<file path="src/rtl/mem_access_release.sv">
// Release stage after the memory-access FIFO: holds the head until due, then pops it into a
// one-entry valid/ready output register. Define MEM_RELEASE_STATS_EN to build the statistics counters.
module mem_access_release #(
  parameter int unsigned ADDR_W      = 32,
  parameter int unsigned RAM_LOG     = 5,
  parameter int unsigned CNT_W       = 16,
  parameter int unsigned LATE_THRESH = 4
) (
  input  logic               clk,
  input  logic               reset,
  input  logic               stall_i,
  input  logic [CNT_W-1:0]   now_count,
  input  logic               head_valid,
  input  logic [RAM_LOG-1:0] head_ram_addr,
  input  logic [CNT_W-1:0]   head_in_time,
  input  logic [CNT_W-1:0]   head_out_time,
  input  logic [ADDR_W-1:0]  head_addr,
  output logic               pop,
  output logic               resp_valid,
  input  logic               resp_ready,
  output logic [RAM_LOG-1:0] resp_ram_addr,
  output logic [ADDR_W-1:0]  resp_addr,
  output logic [CNT_W-1:0]   resp_latency,
  output logic               resp_late,
  input  logic               stats_clear,
  output logic [31:0]        stat_retired,
  output logic [CNT_W-1:0]   stat_late,
  output logic [CNT_W-1:0]   stat_max_lat
);

  typedef enum logic [1:0] {IDLE, WAIT, HOLD} state_t;

  state_t           state_q, state_d;
  logic [CNT_W-1:0] slack;
  logic             due, cap, accept;

  // Wrap-safe due test: head is due once now has reached out_time (slack non-negative).
  always_comb begin
    slack  = now_count - head_out_time;
    due    = ~slack[CNT_W-1];
    accept = resp_valid & resp_ready;
    cap    = ~reset & head_valid & due & ~stall_i & (~resp_valid | resp_ready);
  end

  always_ff @(posedge clk) begin
    if (reset) state_q <= IDLE;
    else       state_q <= state_d;
  end

  always_comb begin
    state_d = state_q;
    case (state_q)
      IDLE, WAIT: begin
        if (cap)             state_d = HOLD;
        else if (head_valid) state_d = WAIT;
        else                 state_d = IDLE;
      end
      HOLD: begin
        if (cap)         state_d = HOLD;
        else if (accept) state_d = head_valid ? WAIT : IDLE;
      end
      default: state_d = IDLE;
    endcase
  end

  always_comb begin
    pop        = 1'b0;
    resp_valid = 1'b0;
    pop        = cap;
    resp_valid = (state_q == HOLD);
  end

  // Output payload only changes on capture, so it is stable under backpressure.
  always_ff @(posedge clk) begin
    if (reset) begin
      resp_ram_addr <= '0;
      resp_addr     <= '0;
      resp_latency  <= '0;
      resp_late     <= 1'b0;
    end else if (cap) begin
      resp_ram_addr <= head_ram_addr;
      resp_addr     <= head_addr;
      resp_latency  <= now_count - head_in_time;
      resp_late     <= (slack > CNT_W'(LATE_THRESH));
    end
  end

`ifdef MEM_RELEASE_STATS_EN
  // Statistics track accepted beats; clear overrides a same-cycle increment.
  always_ff @(posedge clk) begin
    if (reset || stats_clear) begin
      stat_retired <= '0;
      stat_late    <= '0;
      stat_max_lat <= '0;
    end else if (accept && !stall_i) begin
      stat_retired <= stat_retired + 32'd1;
      if (resp_late && (stat_late != '1)) stat_late <= stat_late + CNT_W'(1);
      if (resp_latency > stat_max_lat)    stat_max_lat <= resp_latency;
    end
  end
`else
  logic unused_stats_clear;
  assign unused_stats_clear = stats_clear;
  assign stat_retired = '0;
  assign stat_late    = '0;
  assign stat_max_lat = '0;
`endif

endmodule

</file>
<file path="config.mk">
export PLATFORM = asap7
export DESIGN_NAME = mem_access_release
export DESIGN_NICKNAME = d
export VERILOG_FILES = /design/src/rtl/mem_access_release.sv
export SDC_FILE = /design/constraint.sdc
export NUM_CORES = 1
export LEC_CHECK = 0
export ABC_AREA = 1
export BUFFER_PORTS_ARGS = -buffer_cell BUFx2_ASAP7_75t_R
export CAP_MARGIN = 30
export CORE_AREA = 1 1 13.7 13.9
export CORNER = BC
export CTS_CLUSTER_DIAMETER = 40
export DETAILED_ROUTE_END_ITERATION = 8
export DIE_AREA = 0 0 14.7 14.9
export PLACE_DENSITY = 0.76
export SLEW_MARGIN = 10
export SYNTH_ARGS = -nofsm -noshare
export SYNTH_HDL_FRONTEND = slang
export SYNTH_SLANG_ARGS = --single-unit
</file>
<file path="constraint.sdc">
# times in ps, capacitances in fF
create_clock -name clk -period 380 [get_ports clk]
set_input_delay 0 -clock clk [delete_from_list [all_inputs] [get_ports clk]]
set_output_delay 0 -clock clk [all_outputs]
set_load 1 [all_outputs]
</file>
# Word level (Yosys, flattened, before mapping)
# Index checks and enable logic that the tools add are counted.
[word_totals] ff_bits=56 in_bits=91 output_inout_bits=120 wordCells=28
[classes] n_addsub=2 order_cmp=1 eq_ne=3 mux=5 bitwise=10 reduce_logical=2
[op_table] cell="subtractor 16 bit" count=2
[op_table] cell="greater-than comparator 16 x 3 -> 1 bit (second input constant)" count=1
[op_table] cell="two-way mux 2 bit" count=3
[op_table] cell="AND 1 bit" count=5
[op_table] cell="inverter 1 bit" count=4
[op_table] cell="case mux 2 bit (2 select lines)" count=1
[op_table] cell="inequality test 3 x 2 -> 1 bit (second input constant)" count=1
[op_table] cell="== test 2 x 1 -> 1 bit (second input constant)" count=1
[op_table] cell="== test 2 bit (second input constant)" count=1
[op_table] cell="logical NOT 2 bit" count=1
[op_table] cell="OR reduction 2 bit" count=1
[op_table] cell="two-way mux 1 bit" count=1
[op_table] cell="bitwise OR 1 bit" count=1

# Longest topological paths before layout
# Gate-level depths: netlist of run 1.
[depth] depth_word=7 ltp_mapped=16 depth_no_buf=16

# Least setup slack after synthesis of run 1
# Ideal clock, no wire load.
[synth_path] kind="in2reg" start="in now_count[6]" end="reg resp_addr[7]" setup_time_ps=14.9 t_arrival_ps=190.7 required_ps=365.1 path_slack_ps=174.4 stages=13 n_path_buf=3 cell_sequence="BUFx3 XOR2x2 NOR2x2 AOI21x1 OAI21x1 AND2x2 OAI21x1 INVx1 OAI21x1 BUFx6f BUFx6f OAI21x1 AOI21x1"
[synth_between] elab_chain_len=5
[synth_rtl] element="start, declared" line="12" text="input logic [CNT_W-1:0] now_count,"
[synth_rtl] element="subtractor 16 bit" line="39" text="slack = now_count - head_out_time;"
[synth_rtl] element="inverter 1 bit" line="40" text="due = ~slack[CNT_W-1];"
[synth_rtl] element="AND 1 bit (3 in series)" line="42" text="cap = ~reset & head_valid & due & ~stall_i & (~resp_valid | resp_ready);"
[synth_rtl] element="end signal, assigned" line="82" text="resp_addr <= head_addr;"
[synth_rtl] element="end, declared" line="22" text="output logic [ADDR_W-1:0] resp_addr,"
# Every way passes these cells.
# A chain may end at the register's enable or synchronous reset.

# Final worst setup path of run 1
[layout_path] start="reg state_q[0]" end="reg resp_addr[6]"
[layout_between] elab_chain_len=4
[layout_rtl] element="start, declared" line="33" text="state_t state_q, state_d;"
[layout_rtl] element="start signal, assigned" line="47" text="else state_q <= state_d;"
[layout_rtl] element="== test 2 bit" line="70" text="resp_valid = (state_q == HOLD);"
[layout_rtl] element="inverter 1 bit" line="42"
[layout_rtl] element="bitwise OR 1 bit" line="42"
[layout_rtl] element="AND 1 bit" line="42"
# Every way passes these cells.

==> impl_metrics.yaml, run 1 <==
pwr:
  sequentialPowerShare: 0.371
  combPwrFrac: 0.441
  power.switching_mw: 0.2258
  ir_drop_uv: 2889
  internal_power_mw: 0.4323
  powerDensity_nw_per_um2: 7191
  p_leak_nw: 52.24
  swShare: 0.3431
  p_clk_frac: 0.188
cells_and_area:
  finalNetCount: 1004
  n_antenna_cell: 0
  final_layout_size_suffix_gt1_frac: 0.4074
  syn2layout_area_growth_pct: 28.78
  final-instance-count-excl-fill: 1007
floorplanning:
  die-area_um2: 219.0
  die_w_um: 14.70
  core_area_um2: 160.4
  num_rows: 47
  io_pins: 211
  die_h_um: 14.90
  start_util: 0.4433
timing:
  setup_violations: 0
  period_minus_slack_ps: 253.8
  rsz0062_at_grt: "no"
  skew_ps: 2.751
  hold_violations: 0
  fin_crit_sh: 0.6679
  worst_pin_slew_ps: 141.1
  fin_tns_setup_ps: 0
  slew_headroom: 0.5589
  maxSlewViolCount: 0
  fmax_mhz: 3940
worst_setup_path:
  crit_type: "register to register"
  cp_cell_sequence: "INVx1 > NOR2x1 > NAND2x1 > AND3x1 > AND2x2 > OAI21x1 > BUFx6f > OAI21x1 > BUFx2 > AOI21x1"
  cp-end-kind: "register"
  cpMaxStageDelayCell: "DFFHQNx1"
  r2r.worst_path.cells: 10
  max_stage_delay_ps: 40
  start_kind: "register"
  arrival_ps: 295
  required_ps: 421
  cpMostUsedCell: "OAI21x1"
  cp_max_fo: 62
drt:
  vias: 5612
  routed_wirelength_um: 1471
  wire_per_inst_um: 1.461
  ant_nets: 0
  first_pass_iters: 4
  drt_iter0_drc: 80
  drc: 0
  viasPerCell: 5.573
placement:
  hpwl_um: 1155
  place.gp.congestion: 0.5364
  dp_cells: 866
  portBuffers: 145
grt:
  grt_max_degree: 63
  grtUsageTotal: 0.08286
  grt_pass1_wl_um: 2435
  grt_overflow: 0
  grt_pass1_vias: 5588
synth:
  synthTopCellsByArea: "DFFHQNx1 (23%), AOI21x1 (14%), OAI21x1 (12%)"
  synth_seq_area_share: 0.2297
  ys_warn_count: 1
  synth_seq_cells: 56
  yosys.area.top_type: "DFFHQNx1"
  synth_ff_type: "DFFHQNx1"
  syn_area_um2: 71.08
  synthCells: 645
  synth_top_area_share: 0.2297
  async_flop_share: 0
  synth.distinct_cells: 28
  syn_area_per_cell_um2: 0.1102
clock_tree:
  cts_max_level: 2
  clk_latency_ps: 44
  clock_sinks: 56
  cts_setup_buffers: 0
  cts_made_buffers: 5
  clk_path_buf_depth: 2
  clkSlewWorstSetupHoldPaths_ps: 23
  cts_tree: "done"
  cts_root_buf: "BUFx4"
worst_hold_path:
  hp-class: "input pin to register"
  hold_path_depth: 6
job:
  cap_violations: 0
run_status:
  status: "complete, no violations"
==> flip-flops by register name (all words and copies together) (netlist names) <==
name,flops
resp_latency,16
resp_late,1
resp_ram_addr,5
state_q,2
resp_addr,32
==> synth_stat cells (all sizes together) (2+ instances only) <==
cell type / n
XOR2: 30
AO21: 18
DFFHQN: 56
BUF: 84
AND3: 3
NOR3: 3
MAJ: 3
AOI221: 2
AOI21: 84
OR2: 3
NAND3: 4
XNOR2: 17
NAND2: 51
OA21: 3
OAI21: 76
INV: 122
NOR2: 60
AND2: 22
==> routing by layer <==
metal | track usage | vias up | wire [µm]
M3 | 0.1751 | 318 | 711
M2 | 0.1746 | 2797 | 502
M4 | 0.02481 | 97 | 180
M7 | 0 | - | 0
M1 | - | 2400 | -
M5 | 0.02586 | 0 | 76
M6 | 0 | 0 | 0
==> metrics by stage <==
stage                     cell area, µm²  power (mW)  worst slack, ps    util  hold slack (ps)
after floorplan                    73.83      0.4710            174.4       -           -5.266
after global placement             80.95      0.5079            114.3  0.5048            13.80
after detailed placement           80.95      0.5096            112.0  0.5048            13.86
after CTS                          91.53      0.6599            143.5  0.5708           0.6461
after global routing               91.53      0.6821            128.8  0.5708            1.683
final                              91.53      0.6582            126.2  0.5708            1.661
==> layout make-up <==
cell class | count | area (µm²)
fillers | 877 | 68.82
multi-input cells | 382 | 42.73
repair buffers | 281 | 20.65
flip-flops and latches | 56 | 16.33
inverters | 122 | 5.395
tie cells | 64 | 2.799
well taps | 94 | 2.741
clock buffers | 7 | 0.8165
clock inverters | 1 | 0.07290
==> power groups by stage <==
stage	registers, mW	logic, mW	clock network (mW)
after floorplan	0.253	0.218	0
after global placement	0.253	0.255	0
after detailed placement	0.253	0.256	0
after CTS	0.244	0.289	0.127
after global routing	0.245	0.305	0.132
final	0.244	0.290	0.124
==> cell families (layout without fill, tap and decap cells) <==
family,Yosys count,in the layout,synth area share
fa+ha+maj,4,4,0.008410
compound gates,184,184,0.2968
other cells,1,64,0.0006154
flops,56,56,0.2297
buf+inv,206,411,0.1684
xor+xnor,47,47,0.1061
simple gates,147,147,0.1899
==> path summary, 6_finish.rpt <==
| path | startpoint | endpoint | slack [ps] |
|---|---|---|---|
| setup / recovery | state_q[0] | resp_addr[6] | 126 |
| hold / removal | head_in_time[3] | resp_latency[4] | 2 |
| setup reg to reg | state_q[0] | resp_addr[6] | 126 |
| hold reg to reg | resp_addr[23] | resp_addr[23] | 36 |
==> cell usage in the layout (no fill, tap or decap) <==
cell type,n
AOI221x1,2
AOI21x1,84
BUFx12,1
OR2x2,3
NAND2x1,51
NOR2x1,58
INVx3,2
DFFHQNx1,56
INVx1,119
AND2x2,22
TIELOx1,64
OA21x2,3
NOR3x1,3
INVx2,2
AND3x1,3
XOR2x2,30
OAI21x1,76
NOR2x2,2
AO221x1,1
NAND3x1,4
BUFx3,1
BUFx2,279
BUFx6f,2
AO21x1,18
BUFx4,5
XNOR2x2,17
MAJx2,3
AND4x1,1
FAx1,1
==> worst max-delay path, delay by kind of cell, from the launching register on <==
kind | cells | cell delay, ps
buf+inv | 3 | 67
simple gates | 4 | 63
compound gates | 3 | 50
flops | 1 | 40
==> timing repair <==
item | CTS | global route
hold endpoints to repair | 47 | 0
hold buffers | 133 | 0
gates resized for setup | 0 | 0
No activity file was read; power rests on OpenSTA's default activity.
==> run 2, diff against run 1 <==
--- a/config.mk
+++ b/config.mk
@@ -13,7 +13,7 @@
 export CTS_CLUSTER_DIAMETER = 40
 export DETAILED_ROUTE_END_ITERATION = 8
 export DIE_AREA = 0 0 14.7 14.9
-export PLACE_DENSITY = 0.76
+export PLACE_DENSITY = 0.78
 export SLEW_MARGIN = 10
 export SYNTH_ARGS = -nofsm -noshare
 export SYNTH_HDL_FRONTEND = slang
==> constraint.sdc (replaced) <==
# times in ps, capacitances in fF
create_clock -name clk -period 230 [get_ports clk]
set_input_delay 0 -clock clk [delete_from_list [all_inputs] [get_ports clk]]
set_output_delay 0 -clock clk [all_outputs]
set_load 1 [all_outputs]
==> impl_metrics.yaml, run 2 (same netlist as run 1, synthesis figures left out) <==
run_status:
  status: "complete, no violations"
timing:
  skew_ps: 2.598
  slew_headroom: 0.5074
  fin_crit_sh: 0.9444
  rsz0062_at_grt: "no"
  setup_violations: 0
  period_minus_slack_ps: 217.2
  layout_setup_ws_ps: 12.78
  hold_violations: 0
  holdWs_ps: 0.7471
  maxSlewViolCount: 0
  fin_tns_setup_ps: 0
  worst_pin_slew_ps: 157.6
  fmax_mhz: 4604
drt:
  first_pass_iters: 4
  drt_iter0_drc: 108
  routed_wirelength_um: 1527
  vias: 5706
  wire_per_inst_um: 1.474
  drc: 0
  ant_nets: 0
  viasPerCell: 5.508
grt:
  m4_usage: 0.02462
  grt_pass1_vias: 5745
  grtUsagem2: 0.1828
  grtUsageTotal: 0.08627
  grt_max_degree: 52
  grt-busiest-layer: "M2"
  m3_usage: 0.1803
  grt_overflow: 0
  grt_pass1_wl_um: 2521
clock_tree:
  cts_made_buffers: 5
  clk_path_buf_depth: 2
  clock_sinks: 56
  cts_max_level: 2
  clkSlewWorstSetupHoldPaths_ps: 24
  cts_root_buf: "BUFx4"
  cts_tree: "done"
  clk_latency_ps: 44
worst_setup_path:
  cp_max_fo: 9
  r2r_setup_slack_ps: 20
  required_ps: 230
  crit_family: "simple AND/OR/NAND/NOR gates"
  crit_buf_inv: 4
  arrival_ps: 217
  cp_cell_sequence: "INVx1 > NOR2x1 > NAND2x1 > AND3x1 > AND2x2 > OAI21x1 > BUFx6f > INVx4 > BUFx2"
  cp-end-kind: "output port"
  start_kind: "register"
  cpMaxStageDelayCell: "DFFHQNx1"
  max_stage_delay_ps: 40
  crit_type: "register to output port"
cells_and_area:
  reg_top3: "resp_addr: 32 flops, resp_latency: 16 flops, resp_ram_addr: 5 flops"
  finalNetCount: 1033
  n_antenna_cell: 0
  fillers: 841
  syn2layout_area_growth_pct: 32.82
  layout_commonest_cell: "BUFx2"
  top_register: "resp_addr"
  final_layout_size_suffix_gt1_frac: 0.4257
  finish.instance_area_um2: 94.41
  final-instance-count-excl-fill: 1036
  mostFrequentLayoutCells: "BUFx2 (277), INVx1 (119), AOI21x1 (84)"
  largest_reg_flops: 32
floorplanning:
  die-area_um2: 219.0
  io_pins: 211
  start_util: 0.4433
  num_rows: 47
  die_w_um: 14.70
  core_area_um2: 160.4
  die_h_um: 14.90
job:
  cap_violations: 0
placement:
  portBuffers: 145
  dp_cells: 895
  place.gp.congestion: 0.5357
  pre_cts_ws_ps: 10.08
  hpwl_um: 1184
  post_dp_cell_area_um2: 83.78
pwr:
  p_leak_nw: 55.81
  powerDensity_nw_per_um2: 11750
  ir_drop_uv: 5385
worst_hold_path:
  hp-class: "input pin to register"
-- run 2: metrics by stage --
step,total power [mW],utilization
finish,1.109,0.5887
global route,1.149,0.5887
CTS,1.111,0.5882
detailed placement,0.8610,0.5225
global placement,0.8577,0.5225
floorplan,0.7781,-
-- run 2: final timing paths --
path / start / endpoint / depth (start not counted)
max: state_q[0] / pop / 9
max reg2reg: state_q[0] / resp_addr[22] / 11
min reg2reg: resp_addr[19] / resp_addr[19] / 1
min: head_in_time[3] / resp_latency[4] / 6
-- run 2: cell type report --
class	count	area, µm²	area share
Clock buffer	7	0.8165	0.008649
Sequential cell	56	16.33	0.1730
Clock inverter	1	0.07290	0.0007722
Inverter	122	5.409	0.05730
Multi-Input combinational cell	382	42.73	0.4527
Timing Repair Buffer	310	23.50	0.2490
Tie cell	64	2.799	0.02965
Tap cell	94	2.741	0.02903
-- run 2: timing repair --
item	4_1_cts	5_1_grt
hold endpoints to repair	47	0
gates resized for setup	1	0
hold buffers	131	0
pin swaps	0	1
endpoints found under the setup margin	1	1
setup buffers	1	1
-- run 2: worst reg2reg max path, stage by stage (launching register included) --
cell and delay (ps):
DFFHQNx1 40, INVx1 10, NOR2x1 10, NAND2x1 14, AND3x1 21, AND2x2 17, OAI21x1 15, BUFx6f 18
BUFx3 23, OAI21x1 18, BUFx2 17, AOI21x1 6
-- run 2: metal layers --
metal	part of all wire	wire length [µm]
M7	0	0
M6	0	0
M5	0.056	86
M4	0.12	181
M3	0.48	734
M2	0.34	524
-- run 2: power breakdown --
group | switching [mW] | internal [mW] | total [mW] | leakage (nW)
combinational | 0.250 | 0.249 | 0.499 | 45.9
sequential | 0.0129 | 0.391 | 0.404 | 9.19
clock | 0.116 | 0.0900 | 0.206 | 0.701
total | 0.379 | 0.731 | 1.11 | 55.8
==> run 3, diff against run 2 <==
--- a/config.mk
+++ b/config.mk
@@ -8,13 +8,15 @@
 export ABC_AREA = 1
 export BUFFER_PORTS_ARGS = -buffer_cell BUFx2_ASAP7_75t_R
 export CAP_MARGIN = 30
-export CORE_AREA = 1 1 13.7 13.9
+export CORE_AREA = 1 1 13.4 13.6
 export CORNER = BC
 export CTS_CLUSTER_DIAMETER = 40
 export DETAILED_ROUTE_END_ITERATION = 8
-export DIE_AREA = 0 0 14.7 14.9
-export PLACE_DENSITY = 0.78
+export DIE_AREA = 0 0 14.4 14.6
+export PLACE_DENSITY = 0.81
+export RECOVER_POWER = 25
 export SLEW_MARGIN = 10
 export SYNTH_ARGS = -nofsm -noshare
 export SYNTH_HDL_FRONTEND = slang
 export SYNTH_SLANG_ARGS = --single-unit
+export TNS_END_PERCENT = 100
==> impl_metrics.yaml, run 3 (same netlist as run 1, synthesis figures left out) <==
grt:
  grt_pass1_vias: 5765
  grtUsageTotal: 0.09158
  grt_max_degree: 52
  grt_overflow: 0
  grt_pass1_wl_um: 2558
drt:
  wire_per_inst_um: 1.489
  drc: 0
  routed_wirelength_um: 1534
  viasPerCell: 5.597
  drt_iter0_drc: 97
  vias: 5765
  ant_nets: 0
  first_pass_iters: 4
floorplanning:
  die_w_um: 14.40
  die-area_um2: 210.2
  core_area_um2: 153.6
  start_util: 0.4628
  num_rows: 46
  die_h_um: 14.60
  io_pins: 211
cells_and_area:
  finalNetCount: 1029
  n_antenna_cell: 0
  final_layout_size_suffix_gt1_frac: 0.4232
  reg_top3: "resp_addr: 32 flops, resp_latency: 16 flops, resp_ram_addr: 5 flops"
  largest_reg_flops: 32
  fillers: 826
  layout_commonest_cell: "BUFx2"
  fin_util: 0.6167
  top_register: "resp_addr"
  mostFrequentLayoutCells: "BUFx2 (277), INVx1 (119), AOI21x1 (84)"
  syn2layout_area_growth_pct: 33.25
clock_tree:
  clock_sinks: 56
  clkSlewWorstSetupHoldPaths_ps: 24
  clk_latency_ps: 45
  clk_path_buf_depth: 2
  cts_tree: "done"
  cts_made_buffers: 5
  cts_root_buf: "BUFx4"
  cts_max_level: 2
placement:
  hpwl_um: 1187
  portBuffers: 145
  place.gp.congestion: 0.5618
pwr:
  power.switching_mw: 0.3938
  combPwrFrac: 0.412
  swShare: 0.3276
  powerDensity_nw_per_um2: 12690
  sequentialPowerShare: 0.336
  p_leak_nw: 56.49
  ir_drop_uv: 4763
  p_clk_frac: 0.252
  internal_power_mw: 0.8084
timing:
  fin_tns_setup_ps: 0
  period_minus_slack_ps: 215.9
  slew_headroom: 0.5967
  fmax_mhz: 4632
  skew_ps: 2.061
  worst_pin_slew_ps: 129.0
  hold_violations: 0
  setup_violations: 0
  maxSlewViolCount: 0
  fin_crit_sh: 0.9386
  rsz0062_at_grt: "no"
worst_setup_path:
  crit_type: "register to register"
  required_ps: 276
  arrival_ps: 261
  cpMostUsedCell: "BUFx6f"
  cp-end-kind: "register"
  cp_max_fo: 11
  cpMaxStageDelayCell: "DFFHQNx1"
  start_kind: "register"
  max_stage_delay_ps: 40
  r2r.worst_path.cells: 12
  cp.depth: 12
  cp_cell_sequence: "INVx1 > NOR2x1 > NAND2x1 > AND3x1 > AND2x2 > OAI21x1 > BUFx6f > BUFx6f > BUFx6f > OAI21x1 > BUFx2 > AOI21x1"
  crit_family: "buffers and inverters"
  crit_buf_inv: 5
job:
  cap_violations: 0
worst_hold_path:
  hold_path_depth: 5
  hp-class: "input pin to register"
run_status:
  status: "complete, no violations"
run 3: power groups by stage:
stage               Combinational (mW)  Clock [mW]  Sequential, mW
CTS                              0.491       0.304           0.404
global placement                 0.434           0           0.419
floorplan                        0.361           0           0.418
finish                           0.495       0.303           0.404
detailed placement               0.438           0           0.419
global route                     0.519       0.315           0.405
run 3: timing repair:
item	in CTS	in global routing
gates resized for setup	1	1
gates cloned	0	0
hold endpoints to repair	48	0
hold buffers	132	0
setup buffers	0	3
endpoints found under the setup margin	1	1
run 3: worst register-to-register path: cells and delay by family, from the launching register on:
family	cells	stage delay [ps]
DFF	1	40
and+or+nand+nor	4	63
buffers and inverters	5	83
AOI/OAI and AO/OA	3	31
run 3: path summary, 6_finish.rpt:
path	slack, ps	endpoint	from
hold reg to reg	36	resp_ram_addr[4]	resp_ram_addr[4]
hold / removal	0.3	resp_latency[0]	now_count[0]
setup reg to reg	14	resp_addr[11]	state_q[0]
setup / recovery	14	resp_addr[11]	state_q[0]
run 3: metrics by stage:
stage | cell area (µm²) | cells | hold slack, ps | power [mW] | worst slack, ps
after CTS | 94.38 | 1027 | 0.007598 | 1.199 | 2.535
final | 94.71 | 1030 | 0.2871 | 1.202 | 14.12
after floorplan | 73.83 | 708 | -5.266 | 0.7781 | 24.39
after global routing | 94.71 | 1030 | 0.1679 | 1.240 | 5.205
after detailed placement | 83.25 | 887 | 13.57 | 0.8566 | 6.429
after global placement | 83.25 | 887 | 13.35 | 0.8528 | 8.840
run 3: cell type report:
| type | count | area, µm² | area share |
|---|---|---|---|
| Tap cell | 92 | 2.683 | 0.02833 |
| Clock buffer | 7 | 1.385 | 0.01462 |
| Multi-Input combinational cell | 382 | 42.73 | 0.4512 |
| Timing Repair Buffer | 306 | 23.26 | 0.2455 |
| Tie cell | 64 | 2.799 | 0.02956 |
| Sequential cell | 56 | 16.33 | 0.1724 |
| Inverter | 122 | 5.424 | 0.05727 |
| Clock inverter | 1 | 0.1021 | 0.001078 |
run 3: metal layers:
| metal | GRT usage | up-vias | routed length, µm |
|---|---|---|---|
| M4 | 0.02842 | 105 | 157 |
| M3 | 0.1897 | 334 | 740 |
| M6 | 0 | 0 | 0 |
| M7 | 0 | - | 0 |
| M2 | 0.1941 | 2876 | 550 |
| M1 | - | 2450 | - |
| M5 | 0.03142 | 0 | 86 |
